File: src/rtl/fft_reader_pkg.sv
// Shared types and helpers for the FFT result-RAM reader.
package fft_reader_pkg;

  typedef enum logic [2:0] {
    StIdle,
    StArmed,
    StSettle,
    StStream,
    StDrain
  } rd_state_e;

  localparam int unsigned DefNPoints   = 16;
  localparam int unsigned DefDataW     = 32;
  localparam int unsigned DefSettleCyc = 2;
  localparam int unsigned DefFifoDepth = 2;
  localparam int unsigned MaxAddrW     = 16;

  // Reverses the low w bits of v; bits at and above w come back as zero.
  function automatic logic [MaxAddrW-1:0] bitrev(input logic [MaxAddrW-1:0] v,
                                                 input int unsigned w);
    logic [MaxAddrW-1:0] r;
    r = {<<{v}};
    return r >> (MaxAddrW - w);
  endfunction

endpackage

File: src/rtl/fft_rd_fifo.sv
// Small output buffer for the result reader; the entry carries the data word plus its last flag.
module fft_rd_fifo #(
  parameter int unsigned DEPTH = 2,
  parameter int unsigned WIDTH = 33
) (
  input  logic                     clk_i,
  input  logic                     rst_i,
  input  logic                     flush_i,
  input  logic                     wr_i,
  input  logic [WIDTH-1:0]         wdata_i,
  input  logic                     rd_i,
  output logic [WIDTH-1:0]         rdata_o,
  output logic                     empty_o,
  output logic [$clog2(DEPTH):0]   count_o
);

  localparam int unsigned PtrW = $clog2(DEPTH);

  logic [WIDTH-1:0] mem_q [DEPTH];
  logic [PtrW-1:0]  wr_ptr_q, rd_ptr_q;
  logic [PtrW:0]    cnt_q, cnt_d;
  logic             full, do_wr, do_rd;

  assign empty_o = (cnt_q == '0);
  assign full    = (cnt_q == (PtrW+1)'(DEPTH));
  assign do_rd   = rd_i & ~empty_o;
  assign do_wr   = wr_i & (~full | do_rd);
  assign rdata_o = mem_q[rd_ptr_q];
  assign count_o = cnt_q;

  always_comb begin
    cnt_d = cnt_q;
    unique case ({do_wr, do_rd})
      2'b10:   cnt_d = cnt_q + (PtrW+1)'(1);
      2'b01:   cnt_d = cnt_q - (PtrW+1)'(1);
      default: cnt_d = cnt_q;
    endcase
  end

  always_ff @(posedge clk_i or posedge rst_i) begin
    if (rst_i) begin
      wr_ptr_q <= '0;
      rd_ptr_q <= '0;
      cnt_q    <= '0;
    end else if (flush_i) begin
      wr_ptr_q <= '0;
      rd_ptr_q <= '0;
      cnt_q    <= '0;
    end else begin
      if (do_wr) wr_ptr_q <= wr_ptr_q + PtrW'(1);
      if (do_rd) rd_ptr_q <= rd_ptr_q + PtrW'(1);
      cnt_q <= cnt_d;
    end
  end

  // Storage needs no reset: the head is only observed while the FIFO is non-empty.
  always_ff @(posedge clk_i) begin
    if (do_wr) mem_q[wr_ptr_q] <= wdata_i;
  end

endmodule

File: src/rtl/fft_result_reader.sv
// Streams a finished FFT result RAM to a valid/ready sink while holding the core in READ_RAM.
// SETTLE_CYC must be at least 1.
module fft_result_reader
  import fft_reader_pkg::*;
#(
  parameter int unsigned N_POINTS   = DefNPoints,
  parameter int unsigned DATA_W     = DefDataW,
  parameter int unsigned ADDR_W     = $clog2(N_POINTS),
  parameter bit          BIT_REV    = 1'b1,
  parameter int unsigned SETTLE_CYC = DefSettleCyc,
  parameter int unsigned FIFO_DEPTH = DefFifoDepth
) (
  input  logic              clk_i,
  input  logic              rst_i,
  input  logic              done_i,
  input  logic              fetch_i,
  input  logic              abort_i,
  output logic              read_ram_o,
  output logic              ram_rd_o,
  output logic [ADDR_W-1:0] ram_addr_o,
  input  logic [DATA_W-1:0] ram_rdata_i,
  output logic              m_valid_o,
  input  logic              m_ready_i,
  output logic [DATA_W-1:0] m_data_o,
  output logic              m_last_o,
  output logic              busy_o,
  output logic              err_o
);

  localparam int unsigned IdxW = ADDR_W + 1;
  localparam int unsigned SetW = $clog2(SETTLE_CYC + 1);
  localparam int unsigned CntW = $clog2(FIFO_DEPTH) + 1;

  rd_state_e         state_q, state_d;
  logic [IdxW-1:0]   idx_q, idx_d;
  logic [SetW-1:0]   settle_q, settle_d;
  logic              read_ram_q, read_ram_d;
  logic              inflight_q, inflight_last_q, err_q;
  logic              issue, pop, flush, last_issue, fifo_empty;
  logic [CntW-1:0]   fifo_cnt;
  logic [CntW:0]     credit_used;
  logic [DATA_W:0]   fifo_head;
  logic [ADDR_W-1:0] nat_addr;

  assign pop        = ~fifo_empty & m_ready_i;
  assign flush      = abort_i & (state_q != StIdle);
  assign last_issue = (idx_q == IdxW'(N_POINTS - 1));
  // A beat leaving this cycle frees its slot, which keeps one read per cycle under full ready.
  assign credit_used = {1'b0, fifo_cnt} + (CntW+1)'(inflight_q) - (CntW+1)'(pop);

  always_comb begin
    state_d  = state_q;
    idx_d    = idx_q;
    settle_d = settle_q;
    issue    = 1'b0;
    unique case (state_q)
      StIdle: begin
        idx_d = '0;
        if (done_i) state_d = StArmed;
      end
      StArmed: begin
        settle_d = '0;
        if (fetch_i) state_d = StSettle;
      end
      StSettle: begin
        if (settle_q == SetW'(SETTLE_CYC - 1)) state_d = StStream;
        else settle_d = settle_q + SetW'(1);
      end
      StStream: begin
        if ((idx_q < IdxW'(N_POINTS)) && (credit_used < (CntW+1)'(FIFO_DEPTH))) begin
          issue = 1'b1;
          idx_d = idx_q + IdxW'(1);
          if (last_issue) state_d = StDrain;
        end
      end
      StDrain: begin
        if (pop & fifo_head[DATA_W]) state_d = StIdle;
      end
      default: state_d = StIdle;
    endcase
    if (flush) begin
      state_d = StIdle;
      idx_d   = '0;
      issue   = 1'b0;
    end
  end

  assign read_ram_d = (state_d == StSettle) || (state_d == StStream) || (state_d == StDrain);

  always_ff @(posedge clk_i or posedge rst_i) begin
    if (rst_i) begin
      state_q         <= StIdle;
      idx_q           <= '0;
      settle_q        <= '0;
      read_ram_q      <= 1'b0;
      inflight_q      <= 1'b0;
      inflight_last_q <= 1'b0;
      err_q           <= 1'b0;
    end else begin
      state_q         <= state_d;
      idx_q           <= idx_d;
      settle_q        <= settle_d;
      read_ram_q      <= read_ram_d;
      inflight_q      <= issue;
      inflight_last_q <= issue & last_issue;
      if (done_i && (state_q != StIdle)) err_q <= 1'b1;
    end
  end

  fft_rd_fifo #(
    .DEPTH (FIFO_DEPTH),
    .WIDTH (DATA_W + 1)
  ) u_fifo (
    .clk_i   (clk_i),
    .rst_i   (rst_i),
    .flush_i (flush),
    .wr_i    (inflight_q),
    .wdata_i ({inflight_last_q, ram_rdata_i}),
    .rd_i    (m_ready_i),
    .rdata_o (fifo_head),
    .empty_o (fifo_empty),
    .count_o (fifo_cnt)
  );

  assign nat_addr   = idx_q[ADDR_W-1:0];
  assign ram_addr_o = BIT_REV ? ADDR_W'(bitrev(MaxAddrW'(nat_addr), ADDR_W)) : nat_addr;
  assign ram_rd_o   = issue;
  assign read_ram_o = read_ram_q;
  assign m_valid_o  = ~fifo_empty;
  assign m_data_o   = m_valid_o ? fifo_head[DATA_W-1:0] : '0;
  assign m_last_o   = m_valid_o & fifo_head[DATA_W];
  assign busy_o     = (state_q != StIdle);
  assign err_o      = err_q;

endmodule

File: config.mk
export PLATFORM = asap7
export DESIGN_NAME = fft_result_reader
export DESIGN_NICKNAME = d
export VERILOG_FILES = /design/src/rtl/fft_reader_pkg.sv /design/src/rtl/fft_rd_fifo.sv /design/src/rtl/fft_result_reader.sv
export SDC_FILE = /design/constraint.sdc
export NUM_CORES = 1
export LEC_CHECK = 0
export BUFFER_PORTS_ARGS = -buffer_cell BUFx2_ASAP7_75t_R
export CAP_MARGIN = 10
export CELL_PAD_IN_SITES_DETAIL_PLACEMENT = 1
export CELL_PAD_IN_SITES_GLOBAL_PLACEMENT = 1
export CORE_AREA = 1 1 14 14.2
export CORNER = TC
export DETAILED_ROUTE_END_ITERATION = 12
export DIE_AREA = 0 0 15 15.2
export HOLD_SLACK_MARGIN = 2.0
export PLACE_DENSITY = 0.72
export SYNTH_ARGS = -nofsm -noshare
export SYNTH_HDL_FRONTEND = slang
export SYNTH_HIERARCHICAL = 1
export SYNTH_MINIMUM_KEEP_SIZE = 0
export SYNTH_SLANG_ARGS = --single-unit
File: constraint.sdc
# times in ps, capacitances in fF
create_clock -name clk_i -period 401 [get_ports clk_i]
set_input_delay 120.3 -clock clk_i [delete_from_list [all_inputs] [get_ports clk_i]]
set_output_delay 120.3 -clock clk_i [all_outputs]
set_load 0.5 [all_outputs]
* After elaboration in Yosys (flattened, before gate mapping)
Memories as Yosys holds them, arrays and structs flattened.
Index checks and enable logic that the tools add are counted.
** Cells by class
- Mux-type cells :: 25
- Bitwise operators :: 9
- Eq/ne operators :: 14
- Reduce and logical (&&, ||, !) cells :: 14
- Magnitude comparators :: 2
- Add/sub/neg operators :: 8
** Operators with widths (number)
- 32-bit two-way mux :: 1
- 3-bit two-way mux :: 7
- 3-bit one-hot mux with 5 select lines :: 1
- 3-bit by 2-bit equality test with 1-bit output, second input constant :: 4
- 5-bit two-way mux :: 2
- 5-bit one-hot mux with 2 select lines :: 1
- 1-bit two-way mux :: 9
- 3-bit nonzero test :: 3
- 2-bit one-hot mux with 2 select lines :: 2
- 1-bit AND :: 6
- 3-bit equality test, second input constant :: 2
- 2-bit nonzero test :: 3
- 5-bit by 1-bit adder with 5-bit output, second input constant :: 1
- 5-bit by 4-bit equality test with 1-bit output, second input constant :: 1
- 5-bit < comparator, second input constant :: 1
- 2-bit by 1-bit adder with 2-bit output, second input constant :: 2
- 2-bit by 1-bit equality test with 1-bit output, second input constant :: 2
- 2-bit equality test, second input constant :: 2
- 2-bit two-way mux :: 2
- 2-bit AND reduction :: 2
- 2-bit by 1-bit adder with 3-bit output :: 1
- 3-bit by 1-bit equality test with 1-bit output, second input constant :: 1
- 3-bit zero test :: 1
- 3-bit by 2-bit < comparator with 1-bit output, second input constant :: 1
- other kinds (10) :: 14
** Word-level totals
- Memories kept :: 1
- Bits of input ports :: 38
- Output and inout port bits :: 42
- Word-level logic and storage cells :: 83
- Bits in writable memories :: 66
- Flip-flop bits (word level) :: 18
** Memory list
- u_fifo.mem_q :: words 2, width 33, rd ports 1, clocked after memory_dff 0, wr ports 1, line fft_rd_fifo.sv:19 : logic [WIDTH-1:0] mem_q [DEPTH];

* Depth between registers and ports, before layout
Gate-level depths: netlist of run 1.
- Depth in word-level cells :: 12
- Depth in mapped cells :: 8
- Mapped depth without buffers :: 6

* Modules after synthesis
The synthesis of run 1 kept the hierarchy.
** Modules (own cells, without submodules)
- fft_rd_fifo :: cells each 352, seq. area each 20.762 µm², area an instance 46.481 µm², instances 1
- fft_result_reader :: cells each 141, seq. area each 5.307 µm², area an instance 16.607 µm², instances 1

* Worst setup path after synthesis of run 1
OpenSTA, ideal clock, no wires.
- Path kind :: input -> output
- Start :: input port m_ready_i
- End :: output port ram_rd_o
- Slack :: 22.1 ps
- Arrival time :: 258.6 ps
- Cell stages on the path :: 6
- Buffers on the path :: 1
- Required time :: 280.7 ps
- Cell sequence :: INVx1 > OA211x2 > OR4x1 > BUFx6f > OR2x6 > NOR2x1
** On the way
- Cells in the longest elaborated chain, start to end :: 7
** RTL lines
- start, declared :: line fft_result_reader.sv:23 : input logic m_ready_i,
- 1-bit AND :: line fft_result_reader.sv:45 : assign pop = ~fifo_empty & m_ready_i;
- 3-bit by 1-bit subtractor with 3-bit output :: line fft_result_reader.sv:49 : assign credit_used = {1'b0, fifo_cnt} + (CntW+1)'(inflight_q) - (CntW+1)'(pop);
- 3-bit by 2-bit < comparator with 1-bit output :: line fft_result_reader.sv:70 : if ((idx_q < IdxW'(N_POINTS)) && (credit_used < (CntW+1)'(FIFO_DEPTH))) begin
- 1-bit logical AND :: line fft_result_reader.sv:70
- 1-bit two-way mux :: line fft_result_reader.sv:70
- 1-bit two-way mux :: line fft_result_reader.sv:56 : unique case (state_q)
- 1-bit two-way mux :: line fft_result_reader.sv:81 : if (flush) begin
- end, declared :: line fft_result_reader.sv:19 : output logic ram_rd_o,
Every way passes these cells.

* Worst setup path in the final report of run 1
- Start :: register u_fifo.cnt_q[1] (netlist: u_fifo/count_o[1])
- End :: output port ram_rd_o
** On the way
- Cells in the longest elaborated chain, start to end :: 9
- Elaborated cells between the ends (all ways) :: 10
- Those cells by class :: 2 x add/sub; 1 x order compare; 3 x mux; 2 x bitwise; 2 x reduce/logical
** RTL lines
- start, declared :: line fft_rd_fifo.sv:21 : logic [PtrW:0] cnt_q, cnt_d;
- start signal, assigned :: line fft_rd_fifo.sv:52 : cnt_q <= cnt_d;
- 2-bit zero test :: line fft_rd_fifo.sv:24 : assign empty_o = (cnt_q == '0);
- net fifo_empty :: line fft_result_reader.sv:39 : logic issue, pop, flush, last_issue, fifo_empty;
- 1-bit inverter :: line fft_result_reader.sv:45
- 1-bit AND :: line fft_result_reader.sv:45
- 3-bit by 1-bit subtractor with 3-bit output :: line fft_result_reader.sv:49
- 3-bit by 2-bit < comparator with 1-bit output :: line fft_result_reader.sv:70
- 1-bit logical AND :: line fft_result_reader.sv:70
- 1-bit two-way mux :: line fft_result_reader.sv:70
- 1-bit two-way mux :: line fft_result_reader.sv:56
- 1-bit two-way mux :: line fft_result_reader.sv:81
The timed path passes the listed nets, and every way through them passes these cells.

==> metrics, run 1 <==
Starting DRT DRC Count 59; crit path max-delay cell type DFFASRHQNx1; drt pass-1 iters 2; Tcrit/Tclk final 106%; H-tree depth 3; adder-cell share of the synthesized area 0%; final worst path period need roughly 420 ps; cts hold-fix bufs 0; Hold WS roughly 56 ps; vias in the first global route ~4500; Worst VDD drop slightly above 0.003 V; LEAKAGE between 60 and 70 nW; FP Rows 48; area leader, netlist DFFHQNx1; Die Wd about 15 um; vias between 4000 and 5000; CP max FO 4; asr flop ratio synth between 20% and 30%; dpl hpwl ~910 um; Hold Crit Class in -> async; CTS sink cnt 84; Reg2Reg Depth 6; instance count on the critical path 6; PD cells roughly 17000 nW/um2; Reg-to-Reg Start u_fifo/count_o[1]; post-synth cell types 36; proportion of layout cells with a drive suffix above 1 approximately 47%; status finished with violations; CTS tree built; Final Slew Violations 0; M3 Wirelength between 600 and 700 um; final setup margin -23.5 ps; Clock Pin Slew Worst Setup and Hold Paths ~26 ps; post-synthesis register bit count 84; IO Pins 80; Port Buffers between 70 and 80; unrepaired setup endpoints after global routing yes; largest net degree at the start of global routing 42; Least-Margin Pin Slew between 100 and 150 ps; Core ar. between 150 and 200 um2; Reg2Reg Capture Point idx_q[1]; final number of hold-violating endpoints 0; critical path, cell by cell AND2x4 -> OA211x2 -> OR4x1 -> OR2x6 -> NOR2x2 -> BUFx3; Vias per Instance 6.37; CP Data Required Time approximately 280 ps; Main synth FF type DFFHQNx1; CP top delay family simple AND/OR/NAND/NOR gates; YS warnings 33; Final setup viols 1; global-route usage over all layers 7.16%; # diodes 0; WL M2 530 um; top-area cell type share of the netlist area 30.5%; Final ANT Viol Nets 0; most frequent cells in the layout OA21x2 (101), BUFx2 (78), NAND2x1 (75), DFFHQNx1 (66), INVx1 (55); Root Buffer BUFx4; final core occ a little over two fifths; simple-gate area share of the yosys netlist about a quarter; reg-to-reg slack, setup roughly 120 ps; CP Launch Type flip-flop; XOR/XNOR share of the synthesized area 0.763%; Syn-to-layout area delta 15.6%; Tot Pwr 1.24 mW; fin nets roughly 620; post-synth design cell area 63.1 um2; failing checks setup timing; global route overflow 0; routability cong. 0.519; Compound-Gate Fraction of Synth Area between 20% and 30%; Max Freq around 2.4 GHz; synthesized netlist cell count 493; Clock Skew approximately 3.8 ps; Fill cells ~1100; initial core utilization a little under two fifths; Setup CP Type reg -> out; M4 Wirelength 63 um; Rel. slew slack slightly above 60%; Synth area leaders DFFHQNx1 (31%), OA21x2 (16%), DFFASRHQNx1 (11%); CTS buffer count 9; Final Routed Wirelength around 1.3 mm; FF/Latch Area 26.1 um2; area occupied by multi-input gates between 30 and 40 um2; critical path endpoint category primary output; die area around 230 um2; Avg Inst Size Synth about 0.13 um2; CP max stage delay a little under 80 ps; Die Ht between 15 and 20 um; Clock Path Buffers 2; commonest non-fill, non-tap cell in the layout OA21x2; # Max-Cap Violations 0; worst-skew pair later-pin latency 65 ps; largest family of logic cells by synthesized area simple AND/OR/NAND/NOR gates; worst path bufs/invs 1; setup TNS -23.5 ps; sequential area share after synthesis between 40% and 50%; drt drc 0; CP Data Arrival Time just over 300 ps; first-pass GRT wire length 2.10 mm; WL/cell 1.93 um
[worst reg2reg max path: stages, from the launching register on]
cell and delay (ps):
DFFASRHQNx1 78, AND2x4 34, OA211x2 32, OR4x1 39
BUFx3 29, OAI21x1 21, AO221x2 37
[sequential cells by signal, indices dropped and copies added, names as in the netlist]
register         flops
err_o                1
u_fifo/count_o       2
read_ram_o           1
u_fifo/wr_ptr_q      1
u_fifo/rd_ptr_q      1
inflight_q           1
u_fifo/mem_q        66
state_q              3
inflight_last_q      1
settle_q             2
idx_q                5
[cells in the mapped netlist (2+ instances only)]
library cell  number
AND2x2            40
AND3x1            10
AND4x1             2
AO21x1             7
AO31x2             2
AO32x1             3
AOI21x1            4
BUFx12f            2
BUFx2             19
BUFx3              7
BUFx6f             8
DFFASRHQNx1       18
DFFHQNx1          66
INVx1             57
NAND2x1           75
NOR2x1             4
OA211x2            2
OA21x2           101
OA31x2             2
OAI21x1            5
OR2x2              2
OR3x1             37
OR4x1              4
TIEHIx1            2
XOR2x2             3
[power by group]
group	internal [mW]	switching, mW	total [mW]
logic	0.325	0.245	0.570
registers	0.433	0.0644	0.498
clock network	0.0791	0.0908	0.170
total	0.837	0.400	1.24
[metal layers]
metal	vias to the layer above	share of wire [%]	GRT usage, %
M7	-	0	0
M6	0	0	0
M5	0	4.0	2.84
M4	56	4.8	1.82
M3	166	51	15.4
M2	2374	40	14.6
M1	1759	-	-
[stage by stage]
step | cell area, um2 | cells | setup slack [ps]
2_1_floorplan | 63.8 | 509 | 22.1
3_3_place_gp | 70.6 | 667 | -3.10
3_5_place_dp | 70.6 | 667 | -3.46
4_1_cts | 72.8 | 684 | -28.6
5_1_grt | 72.9 | 684 | -34.9
6_report | 72.9 | 684 | -23.5
[what timing repair did]
action                     CTS  global route
resized for setup            8             6
pin swaps                    2             2
setup buffers                1             0
cloned                       0             0
setup endpoints to repair   35            25
[how the worst max path moves through the flow]
stage / start / to / slack [ps]
5_1_grt: u_fifo/count_o[1] / ram_rd_o / -35
3_5_place_dp: m_ready_i / ram_rd_o / -3
3_3_place_gp: m_ready_i / ram_rd_o / -3
6_report: u_fifo/count_o[1] / ram_rd_o / -24
4_1_cts: u_fifo/count_o[0] / ram_rd_o / -29
2_1_floorplan: m_ready_i / ram_rd_o / 22
[cell families after synthesis]
kind of cell	after synthesis
buffers and inverters	96
AND/OR/NAND/NOR	178
other	2
XOR/XNOR	3
flip-flops	84
AO/OA/AOI/OAI	130
[final cells by class]
cell class | count | area share (%)
repair buffers | 99 | 10.9
inverters | 60 | 3.76
multi-input cells | 311 | 42.0
well taps | 96 | 3.84
tie cells | 18 | 1.08
clock buffers | 12 | 2.18
clock inverters | 4 | 0.460
flip-flops and latches | 84 | 35.7
No activity file was read; power rests on OpenSTA's default activity.
==> inputs of run 2 (changes only) <==
--- a/config.mk
+++ b/config.mk
@@ -7,2 +7,3 @@
 export LEC_CHECK = 0
+export ABC_AREA = 0
 export BUFFER_PORTS_ARGS = -buffer_cell BUFx2_ASAP7_75t_R
==> constraint.sdc (replaced) <==
# times in ps, capacitances in fF
create_clock -name clk_i -period 401 [get_ports clk_i]
set_input_delay 80.2 -clock clk_i [delete_from_list [all_inputs] [get_ports clk_i]]
set_output_delay 80.2 -clock clk_i [all_outputs]
set_load 0.5 [all_outputs]
==> run 2 against run 1 <==
  * The run now ends clean
  * Cell count fell by 0.44%
  * First-iteration DRC count up 71%
  * Critical path depth unchanged
  * Critical path type unchanged
  * Largest cell class unchanged
==> metrics, run 2 (same netlist as run 1, synthesis figures left out) <==
critical path endpoint category primary output; WL/cell 1.87 um (-3.1%); Max Freq 2.59 GHz (+9.7%); initial core utilization 37.6% (unchanged); vias 4270 (-2.0%); M3 Wirelength 629 um (-6.7%); fin nets 618 (-0.48%); DP Cell Count 656 (-1.6%); Largest register FFs 66 (unchanged); die area 228 um2 (unchanged); Least-Margin Pin Slew 128 ps (+3.26 ps); # Max-Cap Violations 0 (unchanged); WL M2 514 um (-3.0%); # diodes 0 (unchanged); final setup margin 14.2 ps (+37.7 ps); cts hold-fix bufs 0 (unchanged); Die Ht 15.2 um (unchanged); Worst VDD drop 0.00304 V (-1.7%); drt pass-1 iters 2 (unchanged); Tcrit/Tclk final 96.5% (-9.4 points); H-tree depth 3 (unchanged); Final Slew Violations 0 (unchanged); busiest layer in global routing M2; Clock Path Buffers 2 (unchanged); LEAKAGE 62.5 nW (-0.85%); Die Wd 15 um (unchanged); final number of hold-violating endpoints 0 (unchanged); vias in the first global route 4292 (-3.9%); M4 Wirelength 74 um (+17%); Fill cells 1116 (+1.3%); FP Rows 48 (unchanged); global-route usage over all layers 6.96% (-0.21 points); CP Data Arrival Time 307 ps (+2 ps); Hold WS 16.1 ps (-40.1 ps); FF/Latch Area 26.1 um2 (unchanged); first-pass GRT wire length 2.04 mm (-2.8%); worst-skew pair later-pin latency 64 ps (about the same); CTS tree built; Largest regs u_fifo/mem_q (66), idx_q (5), state_q (3); status completed; Hold Crit Class in -> async; routability cong. 0.524 (+1.0%); commonest non-fill, non-tap cell in the layout OA21x2; unrepaired setup endpoints after global routing no; Root Buffer BUFx4; setup TNS 0 ps (+23.5 ps); dpl hpwl 873 um (-4.1%); CP Data Required Time 321 ps (+40 ps); Final Routed Wirelength 1.28 mm (-3.6%); Starting DRT DRC Count 101 (+71%); most frequent cells in the layout OA21x2 (101), BUFx2 (79), NAND2x1 (75), DFFHQNx1 (66), INVx1 (55); CP max FO 4 (unchanged); PD cells 17300 nW/um2 (+1.8%); drt drc 0 (unchanged); M4 GRT Util 1.89% (+0.069 points); global route overflow 0 (unchanged); Final ANT Viol Nets 0 (unchanged); Layout Cells excl Fill 681 (-0.44%); IO Pins 80 (unchanged); Rel. slew slack 60.1% (-1.0 points); Vias per Instance 6.27 (-1.5%); Clock Skew 4.17 ps (+0.342 ps); Top reg by flops u_fifo/mem_q; final core occ 43.3% (-0.078 points); Clock Pin Slew Worst Setup and Hold Paths 27 ps (about the same); area occupied by multi-input gates 30.6 um2 (-0.19%); reg-to-reg slack, setup 63 ps (-53 ps); final worst path period need 387 ps (-37.7 ps); Setup CP Type reg -> out; CTS sink cnt 84 (unchanged); M3 Use GR 14.5% (-0.91 points); proportion of layout cells with a drive suffix above 1 46.8% (-0.27 points); Final setup viols 0 (-1); Port Buffers 79 (unchanged); Core ar. 168 um2 (unchanged); CP Launch Type flip-flop; CTS buffer count 9 (unchanged); pre-CTS setup slack 60.2 ps (+63.7 ps); Syn-to-layout area delta 15.4%; GR Util M2 14.6% (-0.036 points); largest net degree at the start of global routing 67 (+60%)
[run 2: changes by cell type in the layout (fill, tap and decap cells not counted), sizes merged]
cell	previous run	this run
BUF	111	112
INV	64	60
[run 2: repair_timing]
| action | CTS | global route |
|---|---|---|
| pin swaps | 0 | 1 |
| setup buffers | 3 | 6 |
| gates cloned | 0 | 0 |
| setup endpoints to repair | 1 | 1 |
| resized for setup | 1 | 4 |
[run 2: layer usage]
| metal | vias to the layer above | share of wire, % |
|---|---|---|
| M1 | 1753 | - |
| M2 | 2302 | 40 |
| M3 | 162 | 49 |
| M4 | 53 | 5.8 |
| M5 | 0 | 4.5 |
| M6 | 0 | 0 |
| M7 | - | 0 |
[run 2: worst max-delay path, stage by stage (launching register included)]
cell	delay, ps
DFFASRHQNx1	73
AND2x2	35
OA211x2	33
OR4x1	43
OR2x6	30
NOR2x2	10
BUFx3	17
[run 2: area by class of cell]
cell class	instances	area share, %
clock buffer	16	3.32
inverter	60	3.79
multi-input combinational	311	42.0
sequential	84	35.8
tap	96	3.85
tie	18	1.08
timing repair buffer	96	10.1
[run 2: worst paths after layout]
check / startpoint / to / cells past startpoint
worst max-delay path: u_fifo/count_o[1] / ram_rd_o / 6
worst min-delay path: rst_i / u_fifo/count_o[0] / 2
worst max register to register: u_fifo/count_o[1] / u_fifo/mem_q[1][10] / 7
worst min register to register: settle_q[1] / settle_q[1] / 1
max in group asynchronous: rst_i / state_q[1] / 2
min in group clk_i: abort_i / idx_q[4] / 2
[run 2: where the power goes]
group / total (mW) / switching (mW) / internal (mW) / leakage [nW]
Combinational: 0.554 / 0.237 / 0.317 / 41.4
Sequential: 0.500 / 0.0663 / 0.433 / 17.8
Clock: 0.204 / 0.0882 / 0.116 / 3.29
[run 2: per-stage QoR]
step | power (mW) | cell area, um2
floorplan | 0.980 | 63.8
global placement | 1.05 | 69.5
detailed placement | 1.06 | 69.5
CTS | 1.26 | 72.2
global route | 1.31 | 72.8
finish | 1.26 | 72.8
==> inputs of run 3 (changes only) <==
Settings changed: PLACE_DENSITY 0.72 to 0.7.
==> run 3 against run 2 <==
  * Non-clock buffer count decreased by 2
  * Final area decreased by 1.4%
  * Register-to-register slack improved by 47 ps
  * Routed wire length increased by 2.8%
  * Combinational power increased by 0.9%
  * Global-route usage increased by 0.23 points
  * Die area unchanged
  * Cell count decreased by 0.44%
  * First-iteration DRC count decreased by 55%
  * Critical path type unchanged
==> metrics, run 3 (same netlist as run 1, synthesis figures left out) <==
internal power 823 uW (-5.0%); # Max-Cap Violations 0 (unchanged); CTS sink cnt 84 (unchanged); worst-skew pair later-pin latency 64 ps (about the same); PD cells 16900 nW/um2 (-2.1%); drt pass-1 iters 4 (+2); Largest register FFs 66 (unchanged); H-tree depth 3 (unchanged); most frequent cells in the layout OA21x2 (101), BUFx2 (79), NAND2x1 (75), DFFHQNx1 (66), INVx1 (56); vias 4376 (+2.5%); initial core utilization 37.6% (unchanged); Final Routed Wirelength 1.31 mm (+2.8%); global-route usage over all layers 7.19% (+0.23 points); Least-Margin Pin Slew 134 ps (+5.91 ps); status completed; Vias per Instance 6.45 (+2.9%); Tcrit/Tclk final 96.0% (-0.42 points); Core ar. 168 um2 (unchanged); Final setup viols 0 (unchanged); Hold Crit Class in -> async; CTS tree built; global route overflow 0 (unchanged); dpl hpwl 913 um (+4.5%); Worst VDD drop 0.00312 V (+2.5%); CP Data Arrival Time 305 ps (-2 ps); CP max stage delay 65 ps (-8 ps); fin nets 616 (-0.32%); critical path endpoint category primary output; proportion of layout cells with a drive suffix above 1 46.2% (-0.62 points); # diodes 0 (unchanged); routability cong. 0.537 (+2.3%); Die Wd 15 um (unchanged); vias in the first global route 4536 (+5.7%); crit path max-delay cell type DFFASRHQNx1; FP Rows 48 (unchanged); Starting DRT DRC Count 45 (-55%); IO Pins 80 (unchanged); Hold WS 18.8 ps (+2.64 ps); Largest regs u_fifo/mem_q (66), idx_q (5), state_q (3); cts hold-fix bufs 0 (unchanged); Clock Path Buffers 2 (unchanged); CP top delay family simple AND/OR/NAND/NOR gates; Port Buffers 79 (unchanged); Syn-to-layout area delta 13.8%; Top reg by flops u_fifo/mem_q; NetSw 391 uW (about the same); CP Launch Type flip-flop; Root Buffer BUFx4; Rel. slew slack 58.2% (-1.8 points); worst path bufs/invs 4 (+3); Setup CP Type reg -> out; final worst path period need 385 ps (-1.69 ps); Clock Skew 4.33 ps (+0.154 ps); combinational power share 46.0% (+2.0 points); largest net degree at the start of global routing 37 (-45%); final number of hold-violating endpoints 0 (unchanged); clock power share 13.0% (-3.3 points); drt drc 0 (unchanged); share of power burned in registers 41.0% (+1.3 points); first-pass GRT wire length 2.11 mm (+3.1%); CTS buffer count 9 (unchanged); CP Data Required Time 321 ps (about the same); commonest non-fill, non-tap cell in the layout OA21x2; Final ANT Viol Nets 0 (unchanged); die area 228 um2 (unchanged); Die Ht 15.2 um (unchanged); setup TNS 0 ps (unchanged); switching share of power 32.2% (+1.1 points); WL/cell 1.93 um (+3.3%); reg-to-reg slack, setup 110 ps (+47 ps); Final Slew Violations 0 (unchanged); Fill cells 1098 (-1.6%); unrepaired setup endpoints after global routing no; CP max FO 7 (+3); LEAKAGE 60.6 nW (-3.1%); Clock Pin Slew Worst Setup and Hold Paths 24 ps (-3 ps); Max Freq 2.60 GHz (+0.44%); critical path, cell by cell BUFx3 -> INVx3 -> INVx1 -> AND5x1 -> OR4x1 -> OR2x6 -> NOR2x1 -> BUFx2
run 3: power by group through the flow:
| stage | Sequential (mW) | Combinational, mW | Clock (mW) |
|---|---|---|---|
| global route | 0.505 | 0.591 | 0.167 |
| detailed placement | 0.513 | 0.554 | 0 |
| floorplan | 0.503 | 0.478 | 0 |
| finish | 0.498 | 0.559 | 0.157 |
| CTS | 0.500 | 0.561 | 0.161 |
| global placement | 0.510 | 0.545 | 0 |
run 3: per-layer routing:
metal	GRT usage (%)	share of wire, %	wire [um]
M3	15.5	51	671
M2	14.6	39	508
M5	2.75	3.9	51
M4	2.06	6.0	79
M7	0	0	0
M6	0	0	0
run 3: area by class of cell:
type	count	area (um2)	area share, %
Tie cell	18	0.787	1.10
Clock inverter	2	0.175	0.244
Inverter	60	2.73	3.80
Timing Repair Buffer	94	7.13	9.93
Sequential cell	84	26.1	36.3
Tap cell	96	2.80	3.90
Clock buffer	13	1.56	2.17
Multi-Input combinational cell	311	30.5	42.5
run 3: path summary, 6_finish.rpt:
check	start	end	cells after the start
worst max-delay path	u_fifo/count_o[1]	ram_rd_o	8
worst min-delay path	rst_i	u_fifo/count_o[0]	2
worst max register to register	inflight_q	u_fifo/mem_q[1][29]	5
worst min register to register	settle_q[1]	settle_q[1]	1
max in group asynchronous	rst_i	state_q[1]	2
min in group clk_i	abort_i	idx_q[4]	2
run 3: what timing repair did:
item | 4_1_cts | 5_1_grt
setup buffers | 2 | 2
gates resized for setup | 1 | 0
endpoints found under the setup margin | 1 | 1
run 3: stage by stage:
step	util, %	std cells	cell area, um2	setup WS, ps	total power [mW]
final	42.7	678	71.8	15.9	1.21
after global routing	42.7	678	71.8	5.08	1.26
after CTS	42.6	676	71.6	1.04	1.22
after detailed placement	41.5	659	69.7	60.5	1.07
after global placement	41.5	659	69.7	64.0	1.06
after floorplan	-	509	63.8	67.0	0.980
run 3: worst reg2reg max path: stages (launching register included):
cell,delay [ps]
DFFASRHQNx1,74
INVx4,21
INVx2,15
AO31x2,45
NOR2x2,76
OA21x2,48
